==> src/rtl/shift_add_mul_ctrl.sv <==
// Sequential 8x8 unsigned shift-and-add multiplier sequencing one RCA adder.
// Optional MUL_ZERO_SKIP_EN: a zero operand finishes straight from IDLE.

module RCA (
  input  logic [7:0] x,
  input  logic [7:0] y,
  input  logic       Carry_in,
  output logic [7:0] s,
  output logic       Carry_out
);
  logic [8:0] c;
  assign c[0] = Carry_in;
  for (genvar i = 0; i < 8; i++) begin : g_fa
    assign s[i]   = x[i] ^ y[i] ^ c[i];
    assign c[i+1] = (x[i] & y[i]) | (c[i] & (x[i] ^ y[i]));
  end
  assign Carry_out = c[8];
endmodule

module shift_add_mul_ctrl (
  input  logic        clk,
  input  logic        rst_n,
  input  logic        start,
  input  logic [7:0]  multiplicand,
  input  logic [7:0]  multiplier,
  output logic        busy,
  output logic        done,
  output logic [15:0] product
);
  typedef enum logic [1:0] {IDLE, CALC, DONE} state_t;

  state_t     state, state_nxt;
  logic [7:0] m_q, a_q, q_q;
  logic       c_q;
  logic [2:0] cnt;
  logic [7:0] sum, add_a;
  logic       cout, add_c, zero_skip;

  RCA u_rca (
    .x        (a_q),
    .y        (m_q),
    .Carry_in (1'b0),
    .s        (sum),
    .Carry_out(cout)
  );

  // Conditional add selected by the multiplier LSB.
  assign add_a = q_q[0] ? sum  : a_q;
  assign add_c = q_q[0] ? cout : c_q;

`ifdef MUL_ZERO_SKIP_EN
  assign zero_skip = (multiplicand == 8'd0) || (multiplier == 8'd0);
`else
  assign zero_skip = 1'b0;
`endif

  always_ff @(posedge clk or negedge rst_n) begin
    if (!rst_n) state <= IDLE;
    else        state <= state_nxt;
  end

  always_comb begin
    state_nxt = state;
    case (state)
      IDLE:    if (start) state_nxt = zero_skip ? DONE : CALC;
      CALC:    if (cnt == 3'd7) state_nxt = DONE;
      DONE:    state_nxt = IDLE;
      default: state_nxt = IDLE;
    endcase
  end

  always_ff @(posedge clk or negedge rst_n) begin
    if (!rst_n) begin
      m_q     <= '0;
      a_q     <= '0;
      q_q     <= '0;
      c_q     <= 1'b0;
      cnt     <= '0;
      product <= '0;
      busy    <= 1'b0;
      done    <= 1'b0;
    end else begin
      // Flags registered from the next state so they align with it.
      busy <= (state_nxt == CALC);
      done <= (state_nxt == DONE);
      case (state)
        IDLE: if (start) begin
          m_q <= multiplicand;
          q_q <= multiplier;
          a_q <= '0;
          c_q <= 1'b0;
          cnt <= '0;
          if (zero_skip) product <= '0;
        end
        CALC: begin
          a_q <= {add_c, add_a[7:1]};
          q_q <= {add_a[0], q_q[7:1]};
          c_q <= 1'b0;
          cnt <= cnt + 3'd1;
          if (cnt == 3'd7) product <= {add_c, add_a, q_q[7:1]};
        end
        default: ;
      endcase
    end
  end
endmodule

==> config.mk <==
export PLATFORM = ihp-sg13g2
export DESIGN_NAME = shift_add_mul_ctrl
export DESIGN_NICKNAME = d
export VERILOG_FILES = /design/src/rtl/shift_add_mul_ctrl.sv
export SDC_FILE = /design/constraint.sdc
export NUM_CORES = 1
export LEC_CHECK = 0
export BUFFER_PORTS_ARGS = -buffer_cell sg13g2_buf_2
export CORE_MARGIN = 24
export CORE_UTILIZATION = 25
export DETAILED_ROUTE_END_ITERATION = 8
export SYNTH_ARGS = -nofsm -noshare
export SYNTH_HDL_FRONTEND = slang
export SYNTH_SLANG_ARGS = --single-unit
==> constraint.sdc <==
create_clock -name clk -period 2.4 [get_ports clk]
set_clock_uncertainty 0.2 [all_clocks]
set_input_delay 0.24 -clock clk [delete_from_list [all_inputs] [get_ports clk]]
set_output_delay 0.24 -clock clk [all_outputs]
set_load 0.01 [all_outputs]
==> summary.md, run 1 <==
| Metric | Value |
|---|---|
| Status | finished clean |
| DRC | 0 |
| Clk Latency, worst-skew pair | 230 ps |
| Critical Path End Type | flop |
| Mean area per synthesized cell | 17.6 um^2 |
| Number of diodes | 0 |
| Metal3 routed WL | 3.71 mm |
| Die Footprint | 0.0311 mm^2 |
| IO Pins | 37 |
| Vias in the first global route | ~1900 |
| CTS root buf | buf_4 |
| CTS Buf Count | 9 |
| LEAKAGE | 721 nW |
| Unique masters post-synth | 26 |
| Top_reg_cell synth | dfrbpq_1 |
| Routed WL per cell | 26.2 um |
| Tapcells | 0 |
| Die Y | 176 um |
| R2r startpoint | a_q[1]$_DFFE_PN0P_ |
| Share of cells above drive strength 1 | approximately 16% |
| DIE WIDTH | 176 um |
| Initial drt markers | 103 |
| Required time worst endpoint | 2310 ps |
| Synth Register Bits | 45 |
| Initial antenna violation count | 0 |
| Period utilization | 70.4% |
| Endpoints failing setup | 0 |
| WL Metal4 | 95 um |
| Total power | 2.90 mW |
| Setup TNS | 0 ps |
| Most common cell after layout, fill and taps aside | dfrbpq_1 |
| RSZ-0062 raised after global routing | no |
| Sequential fraction of the synthesis area | 53.5% |
| CP Launch Point | a_q[1]$_DFFE_PN0P_ |
| Worst reg2reg path depth | 7 |
| Clock buffer depth | 2 |
| Power Density | approximately 600 mW/mm^2 |
| Antenna viol nets, final | 0 |
| Final-report hold violation count | 0 |
| H-tree depth | 3 |
| Routability cong. | 0.508 |
| # rows | 33 |
| Tightest Pin Transition | 315 ps |
| Critical Path AT | 1600 ps |
| Max cap viols | 0 |
| Type of the worst min-delay path | input port to flop |
| Clock-pin slew on the worst setup and hold paths | 50 ps |
| Post-DP HPWL | between 6 and 7 mm |
| Max Used Layer | Metal5 |
| Max-slew violation count | 0 |
| Commonest non-fill, non-tap cells in the layout | dfrbpq_1, buf_2, nand2_1, o21ai_1, buf_1 |
| # port buffers | 36 |
| Metal2 Wirelength | 3.98 mm |
| Via count | 1838 |
| Pin count of the biggest net entering global routing | 9 |
| DR pass1 iterations | 4 |
| Hold path startpoint | multiplier[7] |
| CTS tree | done |
| Worst Path Max Fanout | 4 |
| Post-Syn Nets | 253 |
| Total gr overflow | 0 |
| Peak VDD IR | 8640 uV |
| CTS Sinks | 45 |
| Startpoint Class | flop |
| Final Cell Area | 0.00478 mm^2 |
| Yosys warning total | 1 |
| Area of placed instances | 0.00451 mm^2 |
| Setup CP Type | flop to flop |
| Fmax | a little under 600 MHz |
| Fillcell total | 1075 |
| Max-fanout violation count | 0 |
| First-pass GRT wire length | ~12 mm |
| Overall routing resource usage | 3.53% |
| Fin crit period | 1690 ps |
| Cell Area, Synth | 0.00412 mm^2 |
| Hold Crit Depth | 3 |
| Area grow syn2layout | 16.1% |
| Post-Synthesis Cells | 234 |
| Post-DR vias/cell | 6.17 |
| Post-CTS Setup Bufs | 0 |
| Core footprint | roughly 0.016 mm^2 |
| Final net count | 316 |
| Effective utilization at floorplan | between 20% and 30% |
| Slew headroom | 87.5% |
| Routed wire length | 7.80 mm |
[sequential cells by signal (all words and copies together) (netlist names)]
register	flops
q_q	8
a_q	8
state	1
product	16
done	1
cnt	3
m_q	8
[path summary, 6_finish.rpt]
path / endpoint / slack, ps
setup / recovery: product[15]$_DFFE_PN0P_ / 710
setup reg to reg: product[15]$_DFFE_PN0P_ / 710
hold / removal: q_q[7]$_DFFE_PN0P_ / 20
max in group asynchronous: a_q[3]$_DFFE_PN0P_ / 1360
hold reg to reg: cnt[2]$_DFFE_PN0P_ / 100
min in group asynchronous: m_q[6]$_DFFE_PN0P_ / 60
[Yosys cell counts, types with 6 or more instances]
cell type | instances | area share [%]
dfrbpq_1 | 45 | 54
nand2_1 | 28 | 4.9
o21ai_1 | 24 | 5.3
mux2_1 | 18 | 7.9
nor2_1 | 15 | 2.6
a21oi_1 | 12 | 2.6
nand3_1 | 12 | 2.6
a22oi_1 | 11 | 2.9
buf_1 | 11 | 1.9
and2_1 | 9 | 2.0
xor2_1 | 7 | 2.5
inv_1 | 6 | 0.79
nor3_1 | 6 | 1.3
[metrics by stage]
step                hold slack, ps  setup WS, ps  utilization, %  instances
finish                        16.3           710            29.9        298
global route                  6.37           544            29.9        298
CTS                           9.59           719            29.9        298
detailed placement            91.6           729            28.2        278
global placement              84.5           765            28.2        278
floorplan                     71.3           919               -        234
[power breakdown]
part           internal (mW)  switching [mW]
Clock                  0.142           0.169
Sequential              1.47           0.183
Combinational          0.455           0.480
Total                   2.07           0.832
[per-layer routing]
metal,vias to the layer above,track usage (%)
Metal2,824,8.32
Metal3,27,5.99
Metal5,-,0
Metal1,985,-
Metal4,2,0.0435
[logic make-up after synthesis]
family	after synthesis	synth area share [%]
buf+inv	17	2.73
compound gates	54	13.1
simple gates	88	18.5
xor+xnor	12	4.23
mux	18	7.93
flops	45	53.5
[area by class of cell]
type | instances | area (um^2) | share of cell area [%]
clock inverters | 3 | 16.3 | 0.341
repair buffers | 63 | 595 | 12.4
inverters | 6 | 32.7 | 0.683
multi-input cells | 172 | 1800 | 37.7
clock buffers | 9 | 131 | 2.73
flip-flops and latches | 45 | 2200 | 46.1
[worst max-delay path, cell delays in order, from the launching register on]
cell and delay [ps]:
dfrbpq_1 210, or2_1 130, a221oi_1 290, o21ai_1 190, a221oi_1 230, nor3_1 90
nor3_1 150, o21ai_1 100
[timing repair]
| action | in CTS | in global routing |
|---|---|---|
| hold buffers | 8 | 0 |
| gates resized for setup | 0 | 0 |
| hold endpoints to repair | 8 | 0 |
(Power assumes the default switching activity.)
==> run 2: changes to the inputs <==
Clock period 2.4 ns to 1.6 ns, I/O delays scaled along.
==> run 2 against run 1 <==
Sequential power is 50% higher. Design area is 7.5% higher. Power is 56% higher. Worst setup slack worse by 660 ps. Clock power is 48% higher. Die area stayed put. Cell count is 11% higher. Sequential share of layout area is 3.0 points lower. Count of clock-buffer cells in the layout stayed put. Critical path type unchanged. Largest cell class unchanged.
==> summary.md, run 2 (synthesized netlist as in run 1, its figures left out) <==
| Metric | Value |
|---|---|
| Status | finished clean (unchanged) |
| Fin crit period | 1550 ps (was 1690 ps) |
| Max-fanout violation count | 0 (unchanged) |
| Post-DR vias/cell | 6.03 (was 6.17) |
| Routed WL per cell | 25.0 um (was 26.2 um) |
| Antenna viol nets, final | 0 (unchanged) |
| Routability cong. | 0.507 (was 0.508) |
| Worst r2r dst | product[14]$_DFFE_PN0P_ (was product[15]$_DFFE_PN0P_) |
| Hold Path Sink | state[0]$_DFF_PN0_ (was q_q[7]$_DFFE_PN0P_) |
| Critical Path AT | 1460 ps (was 1600 ps) |
| Initial antenna violation count | 0 (unchanged) |
| Hold path startpoint | start (was multiplier[7]) |
| Reg2reg setup slack | 50 ps (was 710 ps) |
| Endpoints failing setup | 0 (unchanged) |
| Share of cells above drive strength 1 | 18.7% (was 16.1%) |
| IO Pins | 37 (unchanged) |
| CTS Sinks | 45 (unchanged) |
| First-pass GRT wire length | 12.6 mm (was 12.4 mm) |
| Hold Crit Depth | 4 (was 3) |
| Initial drt markers | 136 (was 103) |
| CTS root buf | buf_4 (unchanged) |
| Required time worst endpoint | 1510 ps (was 2310 ps) |
| DR pass1 iterations | 4 (unchanged) |
| Die Y | 176 um (unchanged) |
| Max FFs per register | 16 (unchanged) |
| Area grow syn2layout | 24.7% (was 16.1%) |
| Final net count | 349 (was 316) |
| Cell Count, Final, Fillers Out | 331 (was 298) |
| RSZ-0062 raised after global routing | yes (was no) |
| Overall routing resource usage | 3.60% (was 3.53%) |
| Pin count of the biggest net entering global routing | 9 (unchanged) |
| Commonest non-fill, non-tap cells in the layout | buf_2, dfrbpq_1, buf_1, nand2_1, o21ai_1 (was dfrbpq_1, buf_2, nand2_1, o21ai_1, buf_1) |
| Core footprint | 0.0160 mm^2 (unchanged) |
| Clk Latency, worst-skew pair | 230 ps (about the same) |
| # port buffers | 36 (unchanged) |
| Routed wire length | 8.28 mm (was 7.80 mm) |
| Vias in the first global route | 2026 (was 1926) |
| H-tree depth | 3 (unchanged) |
| R2r startpoint | a_q[1]$_DFFE_PN0P_ (unchanged) |
| Clock-pin slew on the worst setup and hold paths | 40 ps (was 50 ps) |
| Critical Path End Type | flop (unchanged) |
| LEAKAGE | 703 nW (was 721 nW) |
| DP Worst Slack | 45.8 ps (was 729 ps) |
| Tightest Pin Transition | 318 ps (was 315 ps) |
| Power Density | 878 mW/mm^2 (was 606 mW/mm^2) |
| Setup TNS | 0 ps (unchanged) |
| DIE WIDTH | 176 um (unchanged) |
| Post-DP HPWL | 6.18 mm (was 6.03 mm) |
| Effective utilization at floorplan | 25.8% (unchanged) |
| CTS tree | done (unchanged) |
| Largest Register | product (unchanged) |
| Most common cell after layout, fill and taps aside | buf_2 (was dfrbpq_1) |
| Fmax | 646 MHz (was 592 MHz) |
| Max-slew violation count | 0 (unchanged) |
| Clock buffer depth | 2 (unchanged) |
| Final-report hold violation count | 0 (unchanged) |
| Die Footprint | 0.0311 mm^2 (unchanged) |
| Max cap viols | 0 (unchanged) |
| Worst reg2reg path depth | 7 (unchanged) |
| Startpoint Class | flop (unchanged) |
| Worst Path Max Fanout | 4 (unchanged) |
| Via count | 1996 (was 1838) |
| Tapcells | 0 (unchanged) |
| Setup CP Type | flop to flop (unchanged) |
| DRC | 0 (unchanged) |
| # rows | 33 (unchanged) |
| Total gr overflow | 0 (unchanged) |
| Final WS setup | 50.8 ps (was 710 ps) |
| Post-Place Cells | 289 (was 278) |
| Hold_ws | 72.9 ps (was 16.3 ps) |
| Type of the worst min-delay path | input port to flop (unchanged) |
| Slew headroom | 87.3% (was 87.5%) |
| Peak VDD IR | 8360 uV (was 8640 uV) |
| CTS Buf Count | 9 (unchanged) |
| Period utilization | 96.8% (was 70.4%) |
| Number of diodes | 0 (unchanged) |
-- run 2: changes by cell type in the layout (fill, tap and decap cells not counted), moves of 2 or more --
cell	delta
buf_1	+19
buf_2	+5
nor3_1	-2
nor3_2	+2
dlygate4sd3_1	+9
dfrbpq_2	+6
dfrbpq_1	-6
-- run 2: metal layers --
layer / vias to the layer above / wire length [um] / global-route usage [%]
Metal2: 889 / 4320 / 8.64
Metal3: 56 / 3680 / 6.03
Metal5: - / 0 / 0
Metal4: 0 / 282 / 0
Metal1: 1051 / - / -
-- run 2: timing repair --
action | 4_1_cts | 5_1_grt
setup buffers | 0 | 13
endpoints found under the hold margin | 18 | 0
endpoints found under the setup margin | 0 | 7
hold buffers | 17 | 0
gates resized for setup | 0 | 11
-- run 2: how the worst max path moves through the flow --
stage	startpoint	endpoint	slack, ps	cells past startpoint
5_1_grt	a_q[1]$_DFFE_PN0P_	product[14]$_DFFE_PN0P_	-80	7
3_5_place_dp	a_q[1]$_DFFE_PN0P_	product[14]$_DFFE_PN0P_	50	7
4_1_cts	a_q[1]$_DFFE_PN0P_	product[14]$_DFFE_PN0P_	30	7
2_1_floorplan	a_q[1]$_DFFE_PN0P_	product[14]$_DFFE_PN0P_	120	7
6_report	a_q[1]$_DFFE_PN0P_	product[14]$_DFFE_PN0P_	50	7
3_3_place_gp	m_q[4]$_DFFE_PN0P_	product[14]$_DFFE_PN0P_	90	7
-- run 2: report_power, final --
part           total, mW  switching (mW)  internal, mW
Clock              0.463           0.250         0.212
Sequential          2.48           0.266          2.22
Combinational       1.57           0.790         0.776
-- run 2: worst max-delay path: stages, from the launching register on --
cell,delay (ps)
dfrbpq_2,190
or2_1,120
a221oi_1,180
o21ai_1,160
a221oi_1,250
nor4_2,120
or4_1,170
nand3_1,40
-- run 2: cell type report --
cell class / instances / area, um^2
clock inverters: 3 / 16.3
fillers: 1056 / 10800
flip-flops and latches: 45 / 2220
repair buffers: 96 / 925
multi-input cells: 172 / 1820
inverters: 6 / 32.7
clock buffers: 9 / 131
-- run 2: stage by stage --
| stage | power, mW | area, um^2 | utilization [%] |
|---|---|---|---|
| final | 4.51 | 5140 | 32.2 |
| after global routing | 4.81 | 5140 | 32.2 |
| after CTS | 4.43 | 5020 | 31.4 |
| after detailed placement | 3.94 | 4590 | 28.7 |
| after global placement | 3.90 | 4590 | 28.7 |
| after floorplan | 3.44 | 4120 | - |
==> run 3: changes to the inputs <==
--- a/config.mk
+++ b/config.mk
@@ -6,8 +6,10 @@
 export NUM_CORES = 1
 export LEC_CHECK = 0
+export ABC_CLOCK_PERIOD_IN_PS = 1600
 export BUFFER_PORTS_ARGS = -buffer_cell sg13g2_buf_2
 export CORE_MARGIN = 24
 export CORE_UTILIZATION = 25
 export DETAILED_ROUTE_END_ITERATION = 8
+export GPL_TIMING_DRIVEN = 0
 export SYNTH_ARGS = -nofsm -noshare
 export SYNTH_HDL_FRONTEND = slang
==> constraint.sdc (replaced) <==
create_clock -name clk -period 1.6 [get_ports clk]
set_clock_uncertainty 0.2 [all_clocks]
set_input_delay 0.16 -clock clk [delete_from_list [all_inputs] [get_ports clk]]
set_output_delay 0.16 -clock clk [all_outputs]
set_load 0.02 [all_outputs]
==> run 3 against run 2 <==
The run now ends with setup timing unresolved. Count of clock-buffer cells in the layout is the same. Flip-flop and latch count is the same. Sequential share of layout area decreased by 0.74 points. Worst setup slack worse by 70 ps. Fmax shrank 4.3%. Combinational power up 8%. Clock power about the same. Die area did not move. Design area up 1.6%. Sequential power about the same. Power increased by 2.8%. Hold slack improved by 5.2 ps.
==> summary.md, run 3 (synthesized netlist as in run 1, its figures left out) <==
| Metric | Value |
|---|---|
| LEAKAGE | 701 nW (was 703 nW) |
| Core footprint | 0.0160 mm^2 (unchanged) |
| H-tree depth | 3 (unchanged) |
| Effective utilization at floorplan | 25.8% (unchanged) |
| DR pass1 iterations | 4 (unchanged) |
| DP Worst Slack | -160 ps (was 45.8 ps) |
| First-pass GRT wire length | 13.8 mm (was 12.6 mm) |
| CTS tree | done (unchanged) |
| Routed wire length | 9.00 mm (was 8.28 mm) |
| Fmax | 617 MHz (was 646 MHz) |
| Vias in the first global route | 2099 (was 2026) |
| Number of diodes | 0 (unchanged) |
| CTS Buf Count | 9 (unchanged) |
| CTS root buf | buf_4 (unchanged) |
| Util after Layout | 32.7% (was 32.2%) |
| Commonest non-fill, non-tap cells in the layout | buf_2, buf_1, dfrbpq_1, nand2_1, o21ai_1 (was buf_2, dfrbpq_1, buf_1, nand2_1, o21ai_1) |
| Tapcells | 0 (unchanged) |
| Slew headroom | 89.8% (was 87.3%) |
| Failing checks | setup timing |
| CP peak stage delay | 240 ps (was 250 ps) |
| Hold_ws | 78.1 ps (was 72.9 ps) |
| DRC | 0 (unchanged) |
| Status | complete, but fails checks (was finished clean) |
| Period utilization | 101% (was 96.8%) |
| # port buffers | 36 (unchanged) |
| Type of the worst min-delay path | input port to flop (unchanged) |
| Fillcell total | 1059 (was 1056) |
| CP Depth | 8 (was 7) |
| Worst path slowest cell | nor4_2 (was a221oi_1) |
| Worst Path Max Fanout | 4 (unchanged) |
| Area grow syn2layout | 26.7% (was 24.7%) |
| Max-fanout violation count | 0 (unchanged) |
| Clock buffer depth | 2 (unchanged) |
| Routed WL per cell | 26.5 um (was 25.0 um) |
| Overall routing resource usage | 4.02% (was 3.60%) |
| Via count | 2028 (was 1996) |
| CP Cell Sequence | and2_2, a221oi_1, buf_2, o21ai_1, a221oi_1, nor4_2, nand3_1, nand3_1 (was or2_1, a221oi_1, o21ai_1, a221oi_1, nor4_2, or4_1, nand3_1) |
| Post-DP HPWL | 6.65 mm (was 6.18 mm) |
| Metal3 routed WL | 4.25 mm (was 3.68 mm) |
| Endpoints failing setup | 2 (was 0) |
| Max-slew violation count | 0 (unchanged) |
| CTS Sinks | 45 (unchanged) |
| Total power | 4.64 mW (was 4.51 mW) |
| Max Used Layer | Metal4 (unchanged) |
| Routability cong. | 0.509 (was 0.507) |
| Fin crit period | 1620 ps (was 1550 ps) |
| Pin count of the biggest net entering global routing | 9 (unchanged) |
| Initial drt markers | 82 (was 136) |
| Clock-pin slew on the worst setup and hold paths | 50 ps (was 40 ps) |
| Critical Path AT | 1530 ps (was 1460 ps) |
| # rows | 33 (unchanged) |
| Power Density | 888 mW/mm^2 (was 878 mW/mm^2) |
| Final-report hold violation count | 0 (unchanged) |
| Metal2 Wirelength | 4.58 mm (was 4.32 mm) |
| Initial antenna violation count | 0 (unchanged) |
| IO Pins | 37 (unchanged) |
| DIE WIDTH | 176 um (unchanged) |
| Tightest Pin Transition | 255 ps (was 318 ps) |
| Largest Register | product (unchanged) |
| Startpoint Class | flop (unchanged) |
| Final WS setup | -19.6 ps (was 50.8 ps) |
| Hold Crit Depth | 5 (was 4) |
| Most common cell after layout, fill and taps aside | buf_2 (unchanged) |
| Worst reg2reg path depth | 8 (was 7) |
| Setup CP Type | flop to flop (unchanged) |
| Share of cells above drive strength 1 | 19.5% (was 18.7%) |
| Critical Path End Type | flop (unchanged) |
| Peak VDD IR | 7480 uV (was 8360 uV) |
| WL Metal4 | 169 um (was 282 um) |
| Max cap viols | 0 (unchanged) |
| Clk Latency, worst-skew pair | 230 ps (about the same) |
| Max FFs per register | 16 (unchanged) |
| RSZ-0062 raised after global routing | yes (unchanged) |
| Post-DR vias/cell | 5.98 (was 6.03) |
| Die Footprint | 0.0311 mm^2 (unchanged) |
| Total gr overflow | 0 (unchanged) |
| Worst Path Buf+Inv | 1 (was 0) |
| Die Y | 176 um (unchanged) |
| Final net count | 357 (was 349) |
| Required time worst endpoint | 1510 ps (about the same) |
| Antenna viol nets, final | 0 (unchanged) |
| Delay-heaviest family, CP | simple AND/OR/NAND/NOR gates (was compound AO/OA/AOI/OAI gates) |
==> run 3: cell count changes in the layout (fill, tap and decap cells not counted) <==
cell | previous run | this run
a21oi_1 | 12 | 11
a21oi_2 | 0 | 1
buf_2 | 41 | 43
nor3_2 | 2 | 1
nor3_1 | 4 | 5
nor2b_1 | 5 | 4
nor2b_2 | 0 | 1
dfrbpq_2 | 6 | 4
buf_1 | 38 | 41
buf_4 | 9 | 12
dfrbpq_1 | 39 | 41
==> run 3: timing repair <==
action	CTS	global route
pin swaps	5	6
endpoints found under the setup margin	24	25
hold endpoints to repair	17	0
setup buffers	6	15
gates resized for setup	7	12
hold buffers	17	0
==> run 3: final timing paths <==
kind | endpoint | start | slack [ps]
max in group asynchronous | product[4]$_DFFE_PN0P_ | rst_n | 170
max reg2reg | a_q[6]$_DFFE_PN0P_ | a_q[0]$_DFFE_PN0P_ | -20
min | q_q[7]$_DFFE_PN0P_ | start | 80
min in group asynchronous | product[15]$_DFFE_PN0P_ | rst_n | 280
min reg2reg | q_q[6]$_DFFE_PN0P_ | q_q[6]$_DFFE_PN0P_ | 100
max | a_q[6]$_DFFE_PN0P_ | a_q[0]$_DFFE_PN0P_ | -20
==> run 3: layout make-up <==
| cell class | instances | area [um^2] | share of cell area [%] |
|---|---|---|---|
| clock inverter | 3 | 16.3 | 0.313 |
| sequential | 45 | 2210 | 42.4 |
| multi-input combinational | 172 | 1820 | 34.9 |
| timing repair buffer | 93 | 927 | 17.8 |
| inverter | 6 | 32.7 | 0.625 |
| buffer | 11 | 81.6 | 1.56 |
| clock buffer | 9 | 131 | 2.50 |
==> run 3: worst min-delay path: stages <==
cell     delay [ps]
buf_2            60
o21ai_1          70
buf_1           100
nand2_1          50
o21ai_1          40
==> run 3: through the flow <==
step | cell area, um^2 | TNS [ps] | std cells
after floorplan | 4120 | 0 | 234
after global placement | 4450 | -676 | 270
after detailed placement | 4580 | -2450 | 289
after CTS | 5070 | 0 | 324
after global routing | 5220 | -453 | 339
final | 5220 | -36.5 | 339
==> run 3: report_power, final <==
group | total (mW) | switching (mW) | internal, mW
registers | 2.47 | 0.259 | 2.21
clock network | 0.466 | 0.253 | 0.212
logic | 1.70 | 0.892 | 0.810
==> run 3: routing by layer <==
metal | vias to the layer above | GRT usage (%)
Metal5 | - | 0
Metal4 | 0 | 0
Metal3 | 25 | 6.84
Metal2 | 934 | 9.50
Metal1 | 1069 | -
